Note: the PDK is modified. The flow below ran on ASAP7 with modified .lib files, in which the cells' delays, pin capacitances and power were randomly rescaled. The results are therefore not those of the original ASAP7. The other PDK files (.lef, .gds, wire RC) are unchanged.

[src/rtl/dot_product_row_feeder.sv]
`default_nettype none
// ============================================================================
// Module      : dot_product_row_feeder
// Description : Producer side of the dot-product row interface. Reads
//               matrix row A and vector B element by element from two
//               single-port memories and packs them into no_of_units-wide
//               packages. Each package is offered with a one-cycle
//               outsider_read_now strobe. The next package is fetched only
//               after the consumer answers with I_am_ready. Once the last
//               package is accepted, the consumer's dot_product_output is
//               captured on a fresh rising edge of finish.
//
// Ports       : clk, reset (async, active-high)
//               start, total, base_addr_a, base_addr_b      - job request
//               mem_addr_a/b, mem_rd, mem_data_a/b          - operand SRAMs
//                                                             (1-cycle latency)
//               first_row_input, second_row_input,
//               outsider_read_now, consumer_total,
//               I_am_ready, finish, dot_product_output      - consumer side
//               result, done, busy, error                   - job status
//
// Option      : ZERO_PAD_EN - when defined, a total that is not a multiple
//               of no_of_units is accepted. The tail of the last package is
//               filled with zeros instead of being read from memory.
//
// Revision    : 1.0 - initial release
// ============================================================================
module dot_product_row_feeder #(
  parameter int element_width = 32,
  parameter int no_of_units   = 8,
  parameter int addr_width    = 16
) (
  input  logic                                   clk,
  input  logic                                   reset,
  input  logic                                   start,
  input  logic [31:0]                            total,
  input  logic [addr_width-1:0]                  base_addr_a,
  input  logic [addr_width-1:0]                  base_addr_b,
  output logic [addr_width-1:0]                  mem_addr_a,
  output logic [addr_width-1:0]                  mem_addr_b,
  output logic                                   mem_rd,
  input  logic [element_width-1:0]               mem_data_a,
  input  logic [element_width-1:0]               mem_data_b,
  output logic [element_width*no_of_units-1:0]   first_row_input,
  output logic [element_width*no_of_units-1:0]   second_row_input,
  output logic                                   outsider_read_now,
  output logic [31:0]                            consumer_total,
  input  logic                                   I_am_ready,
  input  logic                                   finish,
  input  logic [element_width-1:0]               dot_product_output,
  output logic [element_width-1:0]               result,
  output logic                                   done,
  output logic                                   busy,
  output logic                                   error
);

  localparam int LG = $clog2(no_of_units);
  localparam int CW = LG + 1;
  localparam int W  = element_width;
  localparam int PW = element_width * no_of_units;
  // r_k runs from 0 up to no_of_units. The extra step is the cycle that
  // waits for the last read data.
  localparam logic [CW-1:0] K_LAST = CW'(no_of_units);

  typedef enum logic [2:0] {
    S_IDLE     = 3'd0,
    S_FETCH    = 3'd1,
    S_ISSUE    = 3'd2,
    S_WAIT_RDY = 3'd3,
    S_WAIT_FIN = 3'd4
  } state_t;

  state_t state, state_nxt;

  logic [addr_width-1:0] r_base_a, r_base_b;
  logic [31:0]           r_total, r_pkgs, r_pkg_cnt, r_elem_idx;
  logic [CW-1:0]         r_k;
  logic                  r_fill, r_fill_rd;
  logic [LG-1:0]         r_fill_slot;
  logic [W-1:0]          r_pkg_a [no_of_units];
  logic [W-1:0]          r_pkg_b [no_of_units];
  logic                  r_fin_q, r_fin_seen;

  logic        w_len_bad, w_slot_cycle, w_rd, w_fin_rise, w_fin_ok, w_last_pkg;
  logic [31:0] w_pkgs;

  // ceil(total / no_of_units)
  assign w_pkgs = (total >> LG) + {31'b0, |total[LG-1:0]};

`ifdef ZERO_PAD_EN
  assign w_len_bad = (total == 32'd0);
`else
  assign w_len_bad = (total == 32'd0) || (total[LG-1:0] != '0);
`endif

  // A slot cycle only issues a read while the element exists. Without
  // padding this comparison is always true.
  assign w_slot_cycle = (state == S_FETCH) && (r_k != K_LAST);
  assign w_rd         = w_slot_cycle && (r_elem_idx < r_total);

  assign mem_addr_a = w_rd ? (r_base_a + addr_width'(r_elem_idx)) : '0;
  assign mem_addr_b = w_rd ? (r_base_b + addr_width'(r_elem_idx)) : '0;

  // finish is sticky in the consumer. It is accepted only when a rising
  // edge has been seen after the last ISSUE of this job.
  assign w_fin_rise = finish & ~r_fin_q;
  assign w_fin_ok   = finish & (r_fin_seen | w_fin_rise);
  assign w_last_pkg = (r_pkg_cnt + 32'd1) >= r_pkgs;

  // Element 0 sits in the top slice of each package.
  for (genvar i = 0; i < no_of_units; i++) begin : g_pack
    assign first_row_input [PW-1-i*W -: W] = r_pkg_a[i];
    assign second_row_input[PW-1-i*W -: W] = r_pkg_b[i];
  end

  always_ff @(posedge clk or posedge reset) begin
    if (reset) state <= S_IDLE;
    else       state <= state_nxt;
  end

  always_comb begin
    state_nxt         = state;
    busy              = (state != S_IDLE);
    outsider_read_now = (state == S_ISSUE);
    mem_rd            = w_rd;
    case (state)
      S_IDLE:     if (start && !w_len_bad) state_nxt = S_FETCH;
      S_FETCH:    if (r_k == K_LAST) state_nxt = S_ISSUE;
      S_ISSUE:    state_nxt = S_WAIT_RDY;
      S_WAIT_RDY: if (I_am_ready) state_nxt = w_last_pkg ? S_WAIT_FIN : S_FETCH;
      S_WAIT_FIN: if (w_fin_ok) state_nxt = S_IDLE;
      default:    state_nxt = S_IDLE;
    endcase
  end

  always_ff @(posedge clk or posedge reset) begin
    if (reset) begin
      r_base_a       <= '0;
      r_base_b       <= '0;
      r_total        <= '0;
      r_pkgs         <= '0;
      r_pkg_cnt      <= '0;
      r_elem_idx     <= '0;
      r_k            <= '0;
      r_fill         <= 1'b0;
      r_fill_rd      <= 1'b0;
      r_fill_slot    <= '0;
      r_fin_q        <= 1'b0;
      r_fin_seen     <= 1'b0;
      consumer_total <= '0;
      result         <= '0;
      done           <= 1'b0;
      error          <= 1'b0;
      for (int i = 0; i < no_of_units; i++) begin
        r_pkg_a[i] <= '0;
        r_pkg_b[i] <= '0;
      end
    end else begin
      done    <= 1'b0;
      r_fin_q <= finish;

      // Read data returns one cycle after the address. Remember which slot
      // it belongs to and whether the slot was really read or is padding.
      r_fill      <= w_slot_cycle;
      r_fill_rd   <= w_rd;
      r_fill_slot <= r_k[LG-1:0];
      if (r_fill) begin
        r_pkg_a[r_fill_slot] <= r_fill_rd ? mem_data_a : '0;
        r_pkg_b[r_fill_slot] <= r_fill_rd ? mem_data_b : '0;
      end

      case (state)
        S_IDLE: begin
          if (start) begin
            if (w_len_bad) begin
              error <= 1'b1;
            end else begin
              error          <= 1'b0;
              r_base_a       <= base_addr_a;
              r_base_b       <= base_addr_b;
              r_total        <= total;
              r_pkgs         <= w_pkgs;
              consumer_total <= w_pkgs << LG;
              r_pkg_cnt      <= '0;
              r_elem_idx     <= '0;
              r_k            <= '0;
            end
          end
        end
        S_FETCH: begin
          if (r_k != K_LAST) begin
            r_k        <= r_k + CW'(1);
            r_elem_idx <= r_elem_idx + 32'd1;
          end
        end
        S_ISSUE: r_fin_seen <= 1'b0;
        S_WAIT_RDY: begin
          if (w_fin_rise) r_fin_seen <= 1'b1;
          if (I_am_ready) begin
            r_pkg_cnt <= r_pkg_cnt + 32'd1;
            r_k       <= '0;
          end
        end
        S_WAIT_FIN: begin
          if (w_fin_rise) r_fin_seen <= 1'b1;
          if (w_fin_ok) begin
            result <= dot_product_output;
            done   <= 1'b1;
          end
        end
        default: ;
      endcase
    end
  end

endmodule
`default_nettype wire
[config.mk]
export PLATFORM = asap7
export DESIGN_NAME = dot_product_row_feeder
export DESIGN_NICKNAME = d
export VERILOG_FILES = /design/src/rtl/dot_product_row_feeder.sv
export SDC_FILE = /design/constraint.sdc
export NUM_CORES = 2
export LEC_CHECK = 0
export BC_NLDM_LIB_FILES = /design/modified/asap7sc7p5t_AO_RVT_FF_nldm_211120.lib /design/modified/asap7sc7p5t_INVBUF_RVT_FF_nldm_220122.lib /design/modified/asap7sc7p5t_OA_RVT_FF_nldm_211120.lib /design/modified/asap7sc7p5t_SIMPLE_RVT_FF_nldm_211120.lib /design/modified/asap7sc7p5t_SEQ_RVT_FF_nldm_220123.lib
export BUFFER_PORTS_ARGS = -buffer_cell BUFx2_ASAP7_75t_R
export CORE_MARGIN = 2
export CORE_UTILIZATION = 53
export CORNER = BC
export DETAILED_ROUTE_END_ITERATION = 10
export PLACE_DENSITY = 0.78
export SYNTH_ARGS = -nofsm -noshare
export SYNTH_HDL_FRONTEND = slang
export SYNTH_SLANG_ARGS = --single-unit
[constraint.sdc]
# times in ps, capacitances in fF
create_clock -name clk -period 2370 [get_ports clk]
set_input_delay 237 -clock clk [delete_from_list [all_inputs] [get_ports clk]]
set_output_delay 237 -clock clk [all_outputs]
set_load 2 [all_outputs]
[asap7_excerpts/config.mk]
# From asap7/config.mk (excerpt)
# The design's config.mk overrides what is set with ?=.
export DONT_USE_CELLS          = *x1p*_ASAP7* *xp*_ASAP7*
export DONT_USE_CELLS          += SDF* ICG*
export MIN_ROUTING_LAYER       ?= M2
export MIN_CLK_ROUTING_LAYER   ?= M4
export MAX_ROUTING_LAYER       ?= M7
[asap7_excerpts/tech.lef]
# From asap7/lef/asap7_tech_1x_201209.lef (excerpt)
LAYER M1
  TYPE ROUTING ;
  DIRECTION VERTICAL ;
  PITCH 0.036 ;
  WIDTH 0.018 ;
END M1
LAYER M2
  TYPE ROUTING ;
  DIRECTION HORIZONTAL ;
  WIDTH 0.018 ;
  PITCH 0.045 0.036 ;
END M2
LAYER M3
  TYPE ROUTING ;
  DIRECTION VERTICAL ;
  PITCH 0.036 ;
  WIDTH 0.018 ;
END M3
LAYER M4
  TYPE ROUTING ;
  DIRECTION HORIZONTAL ;
  PITCH 0.048 ;
  WIDTH 0.024 ;
END M4
LAYER M5
  TYPE ROUTING ;
  DIRECTION VERTICAL ;
  PITCH 0.048 ;
  WIDTH 0.024 ;
END M5
LAYER M6
  TYPE ROUTING ;
  DIRECTION HORIZONTAL ;
  PITCH 0.064 ;
  WIDTH 0.032 ;
END M6
LAYER M7
  TYPE ROUTING ;
  DIRECTION VERTICAL ;
  PITCH 0.064 ;
  WIDTH 0.032 ;
  TYPE ROUTING ;
  DIRECTION VERTICAL ;
END M7
# From asap7/lef/asap7sc7p5t_28_R_1x_220121a.lef (excerpt)
SITE asap7sc7p5t
  CLASS CORE ;
  SIZE 0.054 BY 0.270 ;
END asap7sc7p5t
[asap7_excerpts/setRC.tcl]
# From asap7/setRC.tcl (excerpt)
# kohm/um and fF/um, for estimates until the routed wires are extracted.
set_layer_rc -layer M2 -resistance 4.62311E-02 -capacitance 1.84542E-01
set_layer_rc -layer M3 -resistance 3.63251E-02 -capacitance 1.53955E-01
set_layer_rc -layer M4 -resistance 2.03083E-02 -capacitance 1.89434E-01
set_layer_rc -layer M5 -resistance 1.93005E-02 -capacitance 1.71593E-01
set_layer_rc -layer M6 -resistance 1.18619E-02 -capacitance 1.76146E-01
set_layer_rc -layer M7 -resistance 1.25311E-02 -capacitance 1.47030E-01
set_wire_rc -signal -resistance 3.23151E-02 -capacitance 1.73323E-01
set_wire_rc -clock -resistance 5.13971E-02 -capacitance 1.44549E-01
[asap7_excerpts/modified/cells.lib]
/* Modified .lib (not the original ASAP7 values) */
/* Excerpt of the modified library that the flow read. Cells: for some kinds of gate, the type with
   the most total area after synthesis. It also covers part of the worst setup path after synthesis.
   Some of that path's arcs have their delay table, with only the index points near the path's slews
   and loads. Of an arc's conditions, only those that set its delay on the path are kept. Further
   tables are examples, with their first few index points only. All files have the units and
   conditions of the first. Other cells, attributes and tables are omitted. */
/* /design/modified/asap7sc7p5t_AO_RVT_FF_nldm_211120.lib (modified) */
library (asap7sc7p5t_AO_RVT_FF_nldm_211120) {
  delay_model : table_lookup;
  capacitive_load_unit (1,ff);
  leakage_power_unit : "1pW";
  time_unit : "1ps";
  voltage_unit : "1V";
  input_threshold_pct_fall : 50;
  input_threshold_pct_rise : 50;
  nom_voltage : 0.77;
  output_threshold_pct_fall : 50;
  output_threshold_pct_rise : 50;
  slew_lower_threshold_pct_fall : 10;
  slew_lower_threshold_pct_rise : 10;
  slew_upper_threshold_pct_fall : 90;
  slew_upper_threshold_pct_rise : 90;
  lu_table_template (delay_template_7x7_x1) {
    variable_1 : input_net_transition;
    variable_2 : total_output_net_capacitance;
  }
  power_lut_template (power_template_7x7_x1) {
    variable_1 : input_transition_time;
    variable_2 : total_output_net_capacitance;
  }
  cell (AO21x1_ASAP7_75t_R) {
    area : 0.08748;
    leakage_power () {
      value : 133.685;
    }
    pin (Y) {
      direction : output;
      function : "(A1 * A2) + (B)";
      max_capacitance : 46.08;
      internal_power () {
        related_pin : "B";
        when : "(!A1 * !A2)";
        rise_power (power_template_7x7_x1) {
          index_1 ("5, 10, 20");
          index_2 ("0.72, 1.44");
          values ( \
            "0.134528, 0.140857", \
            "0.128069, 0.133276", \
            "0.124286, 0.129007" \
          );
        }
      }
    }
    pin (A1) {
      direction : input;
      capacitance : 0.694409;
    }
    pin (A2) {
      direction : input;
      capacitance : 0.710274;
    }
    pin (B) {
      direction : input;
      capacitance : 0.710599;
    }
  }
  cell (AO32x1_ASAP7_75t_R) {
    area : 0.11664;
    pin (Y) {
      direction : output;
      function : "(A1 * A2 * A3) + (B1 * B2)";
      max_capacitance : 46.08;
      timing () {
        related_pin : "A2";
        timing_sense : positive_unate;
        timing_type : combinational;
        when : "(A1 * A3 * B1 * !B2)";
        cell_fall (delay_template_7x7_x1) {
          index_1 ("5, 10, 20");
          index_2 ("0.72, 1.44");
          values ( \
            "25.303, 28.3519", \
            "26.7459, 29.7987", \
            "29.6167, 32.6608" \
          );
        }
      }
    }
    pin (A1) {
      direction : input;
      capacitance : 0.622645;
    }
    pin (A2) {
      direction : input;
      capacitance : 0.526105;
    }
    pin (A3) {
      direction : input;
      capacitance : 0.579542;
    }
    pin (B1) {
      direction : input;
      capacitance : 0.544218;
    }
    pin (B2) {
      direction : input;
      capacitance : 0.49626;
    }
  }
}
/* /design/modified/asap7sc7p5t_INVBUF_RVT_FF_nldm_220122.lib (modified) */
library (asap7sc7p5t_INVBUF_RVT_FF_nldm_211120) {
  lu_table_template (delay_template_7x7_x1) {
    variable_1 : input_net_transition;
    variable_2 : total_output_net_capacitance;
  }
  cell (BUFx2_ASAP7_75t_R) {
    area : 0.0729;
    leakage_power () {
      value : 180.046;
    }
    pin (Y) {
      direction : output;
      function : "A";
      max_capacitance : 92.16;
      timing () {
        related_pin : "A";
        timing_sense : positive_unate;
        timing_type : combinational;
        cell_fall (delay_template_7x7_x1) {
          index_1 ("10, 20, 40");
          index_2 ("5.76, 11.52, 23.04");
          values ( \
            "20.19, 26.8524, 39.787", \
            "23.2016, 29.8234, 42.7509", \
            "28.0141, 34.7229, 47.667" \
          );
        }
      }
    }
    pin (A) {
      direction : input;
      capacitance : 0.721303;
    }
  }
  cell (INVx1_ASAP7_75t_R) {
    area : 0.04374;
    leakage_power () {
      value : 76.9742;
    }
    pin (Y) {
      direction : output;
      function : "!A";
      max_capacitance : 46.08;
      timing () {
        related_pin : "A";
        timing_sense : negative_unate;
        timing_type : combinational;
        cell_rise (delay_template_7x7_x1) {
          index_1 ("20, 40, 80");
          index_2 ("1.44, 2.88, 5.76");
          values ( \
            "13.6344, 18.9677, 27.9399", \
            "18.1557, 25.3, 36.1181", \
            "24.5324, 34.056, 48.6199" \
          );
        }
      }
    }
    pin (A) {
      direction : input;
      capacitance : 0.786273;
    }
  }
}
/* /design/modified/asap7sc7p5t_OA_RVT_FF_nldm_211120.lib (modified) */
library (asap7sc7p5t_OA_RVT_FF_nldm_211120) {
  lu_table_template (delay_template_7x7_x1) {
    variable_1 : input_net_transition;
    variable_2 : total_output_net_capacitance;
  }
  cell (OA211x2_ASAP7_75t_R) {
    area : 0.11664;
    pin (Y) {
      direction : output;
      function : "(A1 * B * C) + (A2 * B * C)";
      max_capacitance : 92.16;
      timing () {
        related_pin : "C";
        timing_sense : positive_unate;
        timing_type : combinational;
        when : "(A1 * A2 * B)";
        cell_fall (delay_template_7x7_x1) {
          index_1 ("5, 10, 20");
          index_2 ("1.44, 2.88, 5.76");
          values ( \
            "28.5009, 31.5505, 36.3956", \
            "30.1041, 33.1677, 38.0263", \
            "33.5489, 36.6176, 41.4603" \
          );
        }
      }
    }
    pin (A1) {
      direction : input;
      capacitance : 0.551989;
    }
    pin (A2) {
      direction : input;
      capacitance : 0.581827;
    }
    pin (B) {
      direction : input;
      capacitance : 0.445757;
    }
    pin (C) {
      direction : input;
      capacitance : 0.456206;
    }
  }
  cell (OA21x2_ASAP7_75t_R) {
    area : 0.10206;
    leakage_power () {
      value : 278.224;
    }
    pin (Y) {
      direction : output;
      function : "(A1 * B) + (A2 * B)";
      max_capacitance : 92.16;
    }
    pin (A1) {
      direction : input;
      capacitance : 0.630724;
    }
    pin (A2) {
      direction : input;
      capacitance : 0.66146;
    }
    pin (B) {
      direction : input;
      capacitance : 0.649047;
    }
  }
}
/* /design/modified/asap7sc7p5t_SIMPLE_RVT_FF_nldm_211120.lib (modified) */
library (asap7sc7p5t_SIMPLE_RVT_FF_nldm_250407) {
  lu_table_template (delay_template_7x7) {
    variable_1 : input_net_transition;
    variable_2 : total_output_net_capacitance;
  }
  power_lut_template (power_template_7x7) {
    variable_1 : input_transition_time;
    variable_2 : total_output_net_capacitance;
  }
  cell (AND2x2_ASAP7_75t_R) {
    area : 0.08748;
    cell_leakage_power : 132.515;
    leakage_power () {
      value : 132.515;
    }
    pin (Y) {
      direction : output;
      function : "(A * B)";
      max_capacitance : 92.16;
      timing () {
        related_pin : "B";
        timing_sense : positive_unate;
        timing_type : combinational;
        cell_rise (delay_template_7x7) {
          index_1 ("5, 10");
          index_2 ("1.44, 2.88");
          values ( \
            "12.3697, 14.5044", \
            "13.6063, 15.7317" \
          );
        }
      }
    }
    pin (A) {
      direction : input;
      capacitance : 0.554216;
    }
    pin (B) {
      direction : input;
      capacitance : 0.565471;
    }
  }
  cell (MAJx2_ASAP7_75t_R) {
    area : 0.13122;
    cell_leakage_power : 329.634;
    leakage_power () {
      value : 329.634;
    }
    pin (Y) {
      direction : output;
      function : "(A * B) + (A * C) + (B * C)";
      max_capacitance : 92.16;
      timing () {
        related_pin : "C";
        timing_sense : positive_unate;
        timing_type : combinational;
        when : "(!A * B)";
        cell_fall (delay_template_7x7) {
          index_1 ("5, 10, 20, 40");
          index_2 ("1.44, 2.88");
          values ( \
            "16.1673, 18.2798", \
            "17.2911, 19.4017", \
            "19.3183, 21.4244", \
            "22.5885, 24.7507" \
          );
        }
      }
    }
    pin (A) {
      direction : input;
      capacitance : 0.673291;
    }
    pin (B) {
      direction : input;
      capacitance : 1.27571;
    }
    pin (C) {
      direction : input;
      capacitance : 1.0986;
    }
  }
  cell (NAND2x1_ASAP7_75t_R) {
    area : 0.08748;
    cell_leakage_power : 179.636;
    leakage_power () {
      value : 179.636;
    }
    pin (Y) {
      direction : output;
      function : "(!A) + (!B)";
      max_capacitance : 46.08;
      timing () {
        related_pin : "A";
        timing_sense : negative_unate;
        timing_type : combinational;
        cell_rise (delay_template_7x7) {
          index_1 ("5, 10");
          index_2 ("0.72, 1.44");
          values ( \
            "5.81621, 7.3179", \
            "7.04549, 8.55615" \
          );
        }
      }
    }
    pin (A) {
      direction : input;
      capacitance : 1.13293;
    }
    pin (B) {
      direction : input;
      capacitance : 1.13458;
    }
  }
  cell (NOR2x1_ASAP7_75t_R) {
    area : 0.08748;
    cell_leakage_power : 60.0935;
    leakage_power () {
      value : 60.0935;
    }
    pin (Y) {
      direction : output;
      function : "(!A * !B)";
      max_capacitance : 46.08;
      timing () {
        related_pin : "A";
        timing_sense : negative_unate;
        timing_type : combinational;
        cell_rise (delay_template_7x7) {
          index_1 ("5, 10, 20");
          index_2 ("0.72, 1.44");
          values ( \
            "7.41358, 9.47765", \
            "8.74522, 10.8752", \
            "10.4608, 13.0003" \
          );
        }
      }
      internal_power () {
        related_pin : "B";
        rise_power (power_template_7x7) {
          index_1 ("5, 10, 20");
          index_2 ("0.72, 1.44, 2.88");
          values ( \
            "0.833371, 0.85263, 0.86812", \
            "0.811958, 0.82793, 0.848978", \
            "0.808175, 0.816278, 0.829702" \
          );
        }
      }
    }
    pin (A) {
      direction : input;
      capacitance : 1.3618;
    }
    pin (B) {
      direction : input;
      capacitance : 1.38024;
    }
  }
  cell (OR2x2_ASAP7_75t_R) {
    area : 0.08748;
    pin (Y) {
      direction : output;
      function : "(A) + (B)";
      max_capacitance : 92.16;
      timing () {
        related_pin : "A";
        timing_sense : positive_unate;
        timing_type : combinational;
        cell_fall (delay_template_7x7) {
          index_1 ("10, 20, 40, 80");
          index_2 ("1.44, 2.88, 5.76");
          values ( \
            "22.4357, 25.5291, 30.6961", \
            "25.2517, 28.3463, 33.5076", \
            "29.5859, 32.7837, 38.0858", \
            "35.8323, 39.202, 44.6873" \
          );
        }
      }
    }
    pin (A) {
      direction : input;
      capacitance : 0.608566;
    }
    pin (B) {
      direction : input;
      capacitance : 0.606365;
    }
  }
  cell (OR4x1_ASAP7_75t_R) {
    area : 0.10206;
    cell_leakage_power : 98.3377;
    leakage_power () {
      value : 98.3377;
    }
    pin (Y) {
      direction : output;
      function : "(A) + (B) + (C) + (D)";
      max_capacitance : 46.08;
    }
    pin (A) {
      direction : input;
      capacitance : 0.696346;
    }
    pin (B) {
      direction : input;
      capacitance : 0.650464;
    }
    pin (C) {
      direction : input;
      capacitance : 0.649074;
    }
    pin (D) {
      direction : input;
      capacitance : 0.66827;
    }
  }
  cell (TIEHIx1_ASAP7_75t_R) {
    area : 0.04374;
    cell_leakage_power : 1.85077;
    leakage_power () {
      value : 1.85077;
    }
    pin (H) {
      direction : output;
      function : "1";
    }
  }
  cell (XNOR2x2_ASAP7_75t_R) {
    area : 0.16038;
    cell_leakage_power : 197.587;
    leakage_power () {
      value : 197.587;
    }
    pin (Y) {
      direction : output;
      function : "(A * B) + (!A * !B)";
      max_capacitance : 92.16;
      timing () {
        related_pin : "A";
        timing_sense : non_unate;
        timing_type : combinational;
        cell_rise (delay_template_7x7) {
          index_1 ("5, 10, 20");
          index_2 ("1.44, 2.88, 5.76");
          values ( \
            "16.7956, 18.6322, 21.9295", \
            "17.7315, 19.5724, 22.8665", \
            "19.3694, 21.2081, 24.5106" \
          );
        }
      }
    }
    pin (A) {
      direction : input;
      capacitance : 1.11471;
    }
    pin (B) {
      direction : input;
      capacitance : 1.04477;
    }
  }
}
/* /design/modified/asap7sc7p5t_SEQ_RVT_FF_nldm_220123.lib (modified) */
library (asap7sc7p5t_SEQ_RVT_FF_nldm_220123) {
  lu_table_template (delay_template_7x7) {
    variable_1 : input_net_transition;
    variable_2 : total_output_net_capacitance;
  }
  power_lut_template (passive_power_template_7x1) {
    variable_1 : input_transition_time;
  }
  cell (DFFASRHQNx1_ASAP7_75t_R) {
    area : 0.37908;
    leakage_power () {
      value : 293.633;
    }
    pin (QN) {
      direction : output;
      function : "IQN";
      max_capacitance : 46.08;
      timing () {
        related_pin : "CLK";
        timing_sense : non_unate;
        timing_type : rising_edge;
        cell_fall (delay_template_7x7) {
          index_1 ("5, 10, 20");
          index_2 ("1.44, 2.88, 5.76");
          values ( \
            "34.3746, 39.7431, 47.9314", \
            "35.6812, 41.0503, 49.2362", \
            "38.0578, 43.4342, 51.6205" \
          );
        }
      }
    }
    pin (CLK) {
      direction : input;
      capacitance : 0.543404;
      internal_power () {
        when : "(!D * !RESETN * !SETN * !QN)";
        rise_power (passive_power_template_7x1) {
          index_1 ("5, 10");
          values ( \
            "0.35457, 0.34944" \
          );
        }
      }
    }
    pin (D) {
      direction : input;
      capacitance : 0.673303;
    }
    pin (RESETN) {
      direction : input;
      capacitance : 0.867142;
    }
    pin (SETN) {
      direction : input;
      capacitance : 1.25762;
    }
    ff (IQN,IQNN) {
      clear : "!SETN";
      clocked_on : "CLK";
      next_state : "!D";
      preset : "!RESETN";
    }
  }
}
The following results are with the modified .lib, not the original.
* Use of the excerpt's cells after synthesis *
instances and area
  library cell      number  total area (sq um)
  DFFASRHQNx1       718     272.179
  AO21x1            616     53.888
  NOR2x1            570     49.864
  INVx1             669     29.262
  BUFx2             213     15.528
  AND2x2            151     13.209
  XNOR2x2           67      10.745
  OA21x2            91      9.287
  NAND2x1           64      5.599
  MAJx2             36      4.724
  OA211x2           26      3.033
  OR4x1             29      2.960
  OR2x2             26      2.274
  AO32x1            11      1.283
  TIEHIx1           1       0.044
  other types (30)  307     37.092
  all cells         3595    510.971

* Cell delays on the worst setup path before layout *
OpenSTA, ideal clock, no wires.

launch
  path type = reg2out
  clock arrival at the launching flip-flop = 0.0 ps

arc by arc
  library cell  pins     transitions  input transition (ps)  load capacitance (fF)  arc delay (ps)
  DFFASRHQNx1   CLK->QN  rise->fall   0.0                    2.48                   36.9
  BUFx2         A->Y     fall->fall   21.0                   7.34                   25.2
  OR2x2         A->Y     fall->fall   20.4                   1.68                   25.9
  FAx1          CI->CON  fall->rise   11.2                   0.79                   13.0
  INVx1         A->Y     rise->fall   27.3                   1.68                   14.2
  FAx1          CI->CON  fall->rise   17.3                   1.68                   18.5
  FAx1          CI->CON  rise->fall   32.9                   1.88                   19.7
  INVx1         A->Y     fall->rise   28.3                   1.68                   16.5
  FAx1          CI->CON  rise->fall   20.3                   2.04                   17.5
  MAJx2         C->Y     fall->fall   29.5                   0.61                   19.6
  OR2x2         B->Y     fall->fall   5.8                    1.08                   20.0
  OA211x2       B->Y     fall->fall   9.0                    2.34                   30.0
  OR5x1         D->Y     fall->fall   14.2                   0.52                   40.0
  AO32x1        A2->Y    fall->fall   12.9                   0.45                   26.4
  OA211x2       C->Y     fall->fall   9.6                    2.21                   31.6
  MAJx2         C->Y     fall->fall   13.9                   1.10                   17.6
  MAJx2         C->Y     fall->fall   6.8                    1.11                   16.1
  XNOR2x2       A->Y     fall->rise   6.7                    0.56                   16.0
  AND2x2        B->Y     rise->rise   5.2                    2.00                   13.2

at the end point
  data arrival time = 418.1 ps
  required time = 2133.0 ps
  path slack = 1714.9 ps

The following results are with the modified .lib, not the original.
==> results.yml <==
sta:
  setup-tns-final_ps: 0
  fmax_ghz: 1.29
  period_share_pct: 32.7
  period_minus_slack_ps: 775
  maxSlewHeadroom_pct: -24.7
  hold_violations: 0
  finClkSkew_ps: 14.3
  worstMarginPinSlew_ps: 399
  rsz0062_at_grt: "false"
  drv_slew: 108
  setup_viol: 0
placed_design:
  dp.cells: 5178
  globalplace.congestion: 0.590
  dp_hpwl_um: 10700
  io_buffer_count: 774
worst_setup_path:
  end_kind: "output pin"
  rrSetupSlack_ps: 1897
  critPathMaxFanout: 13
  crit_type: "flip-flop to output pin"
  required_ps: 2133
  r2r-end: "r_elem_idx[31]$_DFFE_PP0P_"
  worst_r2r_path_depth: 9
  path_delay_family: "adder cells"
  path_cells: "OR2x2 -> FAx1 -> INVx1 -> FAx1 -> FAx1 -> INVx1 -> FAx1 -> MAJx2 -> OR2x2 -> OA211x2 -> OR5x1 -> AO32x1 -> OA211x2 -> MAJx2 -> MAJx2 -> XNOR2x2 -> AND2x2 -> BUFx2"
  cp_num_buf_inv: 3
  cp_common_cell: "FAx1"
  crit_arrival_ps: 538
  r2r-start: "r_elem_idx[11]$_DFFE_PP0P_"
  slowest_delay_ps: 62
  critPathSlowestCell: "DFFASRHQNx1"
  start_kind: "flip-flop"
floorplanning:
  die_h_um: 35.0
  die_x_um: 35.0
  initial_core_util_pct: 53.6
  core_area_um2: 954
  ios: 778
  dieArea_um2: 1230
  rows: 114
yosys:
  ys_ff_latch: 718
  synth_compound_area_share_pct: 16.8
  yosys-top-cells-area: "DFFASRHQNx1 53%, AO21x1 11%, NOR2x1 9.8%"
  synth_xor_area_share_pct: 3.01
  postSynthAreaPerCell_um2: 0.142
  synth_ff_type: "DFFASRHQNx1"
  synth_comb_area_leader: "compound AO/OA/AOI/OAI gates"
  synthTopCellsByCount: "718 x DFFASRHQNx1, 669 x INVx1, 616 x AO21x1"
  synthDistinctLibCells: 45
  syn_area_um2: 511
  synth_cells: 3595
  async_flop_share_pct: 100
  synth_simple_gate_area_share_pct: 16.8
  yosysMostFrequentCell: "DFFASRHQNx1"
  synth_fa_ha_area_share_pct: 1.24
  ys_warn_count: 1
  synth.largest_area_cell: "DFFASRHQNx1"
  synth_top_area_share_pct: 53.3
  ys_seq_area_share_pct: 53.3
clocking:
  clkTransAtPathRegs_ps: 17
  clk_latency_ps: 89
  cts_root_buffer: "BUFx8"
  cts_tree: "done"
  htreeDepth: 1
  clock_sinks: 718
  cts_buffer_depth: 3
  post_cts_resized: 0
  cts_buffers: 31
  postCtsHoldBufs: 0
  cts_setup_buffers: 0
min_path:
  hold_end: "r_total[9]$_DFFE_PP0P_"
  hold_depth: 1
  holdCritPathClass: "flip-flop to flip-flop"
  hold_start: "r_total[9]$_DFFE_PP0P_"
routing:
  via_per_inst: 7.18
  first_pass_iters: 4
  drt_iter0_drc: 1303
  routed_wl_um: 14100
  num_vias: 37614
  drc: 0
  ant_nets: 0
  wl_per_cell_um: 2.69
cells_and_area:
  fin_nets: 5102
  fin_cells: 5237
  final_util_pct: 63.9
  multiInputGateArea_um2: 195
  num_antenna_cells: 0
  seqCellArea_um2: 272
  final_layout_size_suffix_gt1_share_pct: 26.5
  syn2layout_area_growth_pct: 19.3
  n_fill_cell: 4999
global_route:
  grt_pass1_wl_um: 20300
  grt_pass1_vias: 31865
  grt_usage_pct: 13.1
  grt_max_degree: 122
  overflow: 0
power:
  power.density_nw_per_um2: 3780
  ir_worst_vdd_mv: 1.33
  leakage_nw: 516
run_status:
  run_status: "finished with violations"
  violations: "max-slew violations"
flow_run:
  maxCapViolations: 0
worst reg2reg max path: cells and delay by family, from the launching register on:
kind,cells,stage delay (ps)
simple gates,8,357
flops,1,70
xor+xnor,1,23
worst max-delay path by stage:
stage	to	from	cells after the start
2_1_floorplan	consumer_total[10]$_DFFE_PP0P_	reset	1
3_3_place_gp	mem_addr_b[15]	r_elem_idx[0]$_DFFE_PP0P_	18
3_5_place_dp	mem_addr_b[15]	r_elem_idx[0]$_DFFE_PP0P_	18
4_1_cts	mem_addr_b[15]	r_elem_idx[0]$_DFFE_PP0P_	18
5_1_grt	mem_addr_b[15]	r_elem_idx[0]$_DFFE_PP0P_	18
6_report	mem_addr_b[15]	r_elem_idx[0]$_DFFE_PP0P_	18
per-stage QoR:
| step | power [W] | hold slack (ps) | worst slack, ps | instance area, um^2 |
|---|---|---|---|---|
| after floorplan | 0.00171 | 36.5 | 340 | 542 |
| after detailed placement | 0.00198 | 38.2 | 1683 | 595 |
| after global placement | 0.00197 | 38.0 | 1685 | 595 |
| after CTS | 0.00230 | 36.0 | 1593 | 608 |
| final | 0.00230 | 37.9 | 1595 | 610 |
| after global routing | 0.00237 | 39.6 | 1581 | 610 |
placed cells by master (no fill, tap or decap), drive strengths merged, types with 6 or more instances in the layout:
| cell | instances |
|---|---|
| OR3 | 33 |
| FA | 8 |
| NAND2 | 64 |
| MAJ | 36 |
| XNOR2 | 67 |
| AO32 | 11 |
| XOR2 | 29 |
| TIEHI | 718 |
| OR4 | 29 |
| AND3 | 70 |
| AND2 | 152 |
| OA21 | 91 |
| NOR2 | 570 |
| BUF | 839 |
| AO22 | 17 |
| DFFASRHQN | 718 |
| OAI21 | 17 |
| AOI21 | 67 |
| AO221 | 8 |
| OA22 | 9 |
| OR2 | 26 |
| AND4 | 6 |
| AO21 | 616 |
| INV | 680 |
| OR5 | 11 |
| OA211 | 26 |
flip-flops by register name, indices dropped and copies added, names as in the netlist, 2 cells and up:
| signal | count |
|---|---|
| first_row_input | 256 |
| second_row_input | 256 |
| r_elem_idx | 32 |
| r_pkg_cnt | 32 |
| r_total | 32 |
| result | 32 |
| consumer_total | 28 |
| r_base_a | 16 |
| r_base_b | 16 |
| r_k | 4 |
| r_fill_slot | 3 |
| state | 3 |
| r_pkgs | 2 |
cell families (layout without fill, tap and decap cells):
family	count (synthesis)	count (layout)
AO/OA/AOI/OAI	883	883
other	2	721
XOR/XNOR	96	96
flip-flops	718	718
adder cells (fa/ha/maj)	44	44
buffers and inverters	885	1522
AND/OR/NAND/NOR	967	967
layout make-up:
type | instances | area share (%)
repair buffers | 797 | 9.82
well taps | 286 | 1.37
inverters | 670 | 4.82
clock buffers | 42 | 1.95
clock inverters | 13 | 0.316
flip-flops and latches | 718 | 44.6
multi-input cells | 1990 | 31.9
tie cells | 721 | 5.17
report_power, final:
part / internal (W) / switching (W)
sequential: 0.000652 / 0.000199
combinational: 0.000583 / 0.000542
clock: 0.000155 / 0.000173
total: 0.00139 / 0.000914
routing by layer:
metal	track usage (%)	vias up	wire length (um)
M7	0	-	0
M6	0	0	6
M5	2.39	10	543
M4	5.66	551	2340
M3	26.0	3412	6600
M2	30.4	20534	4580
M1	-	13107	-
No activity file was read; power rests on OpenSTA's default activity.
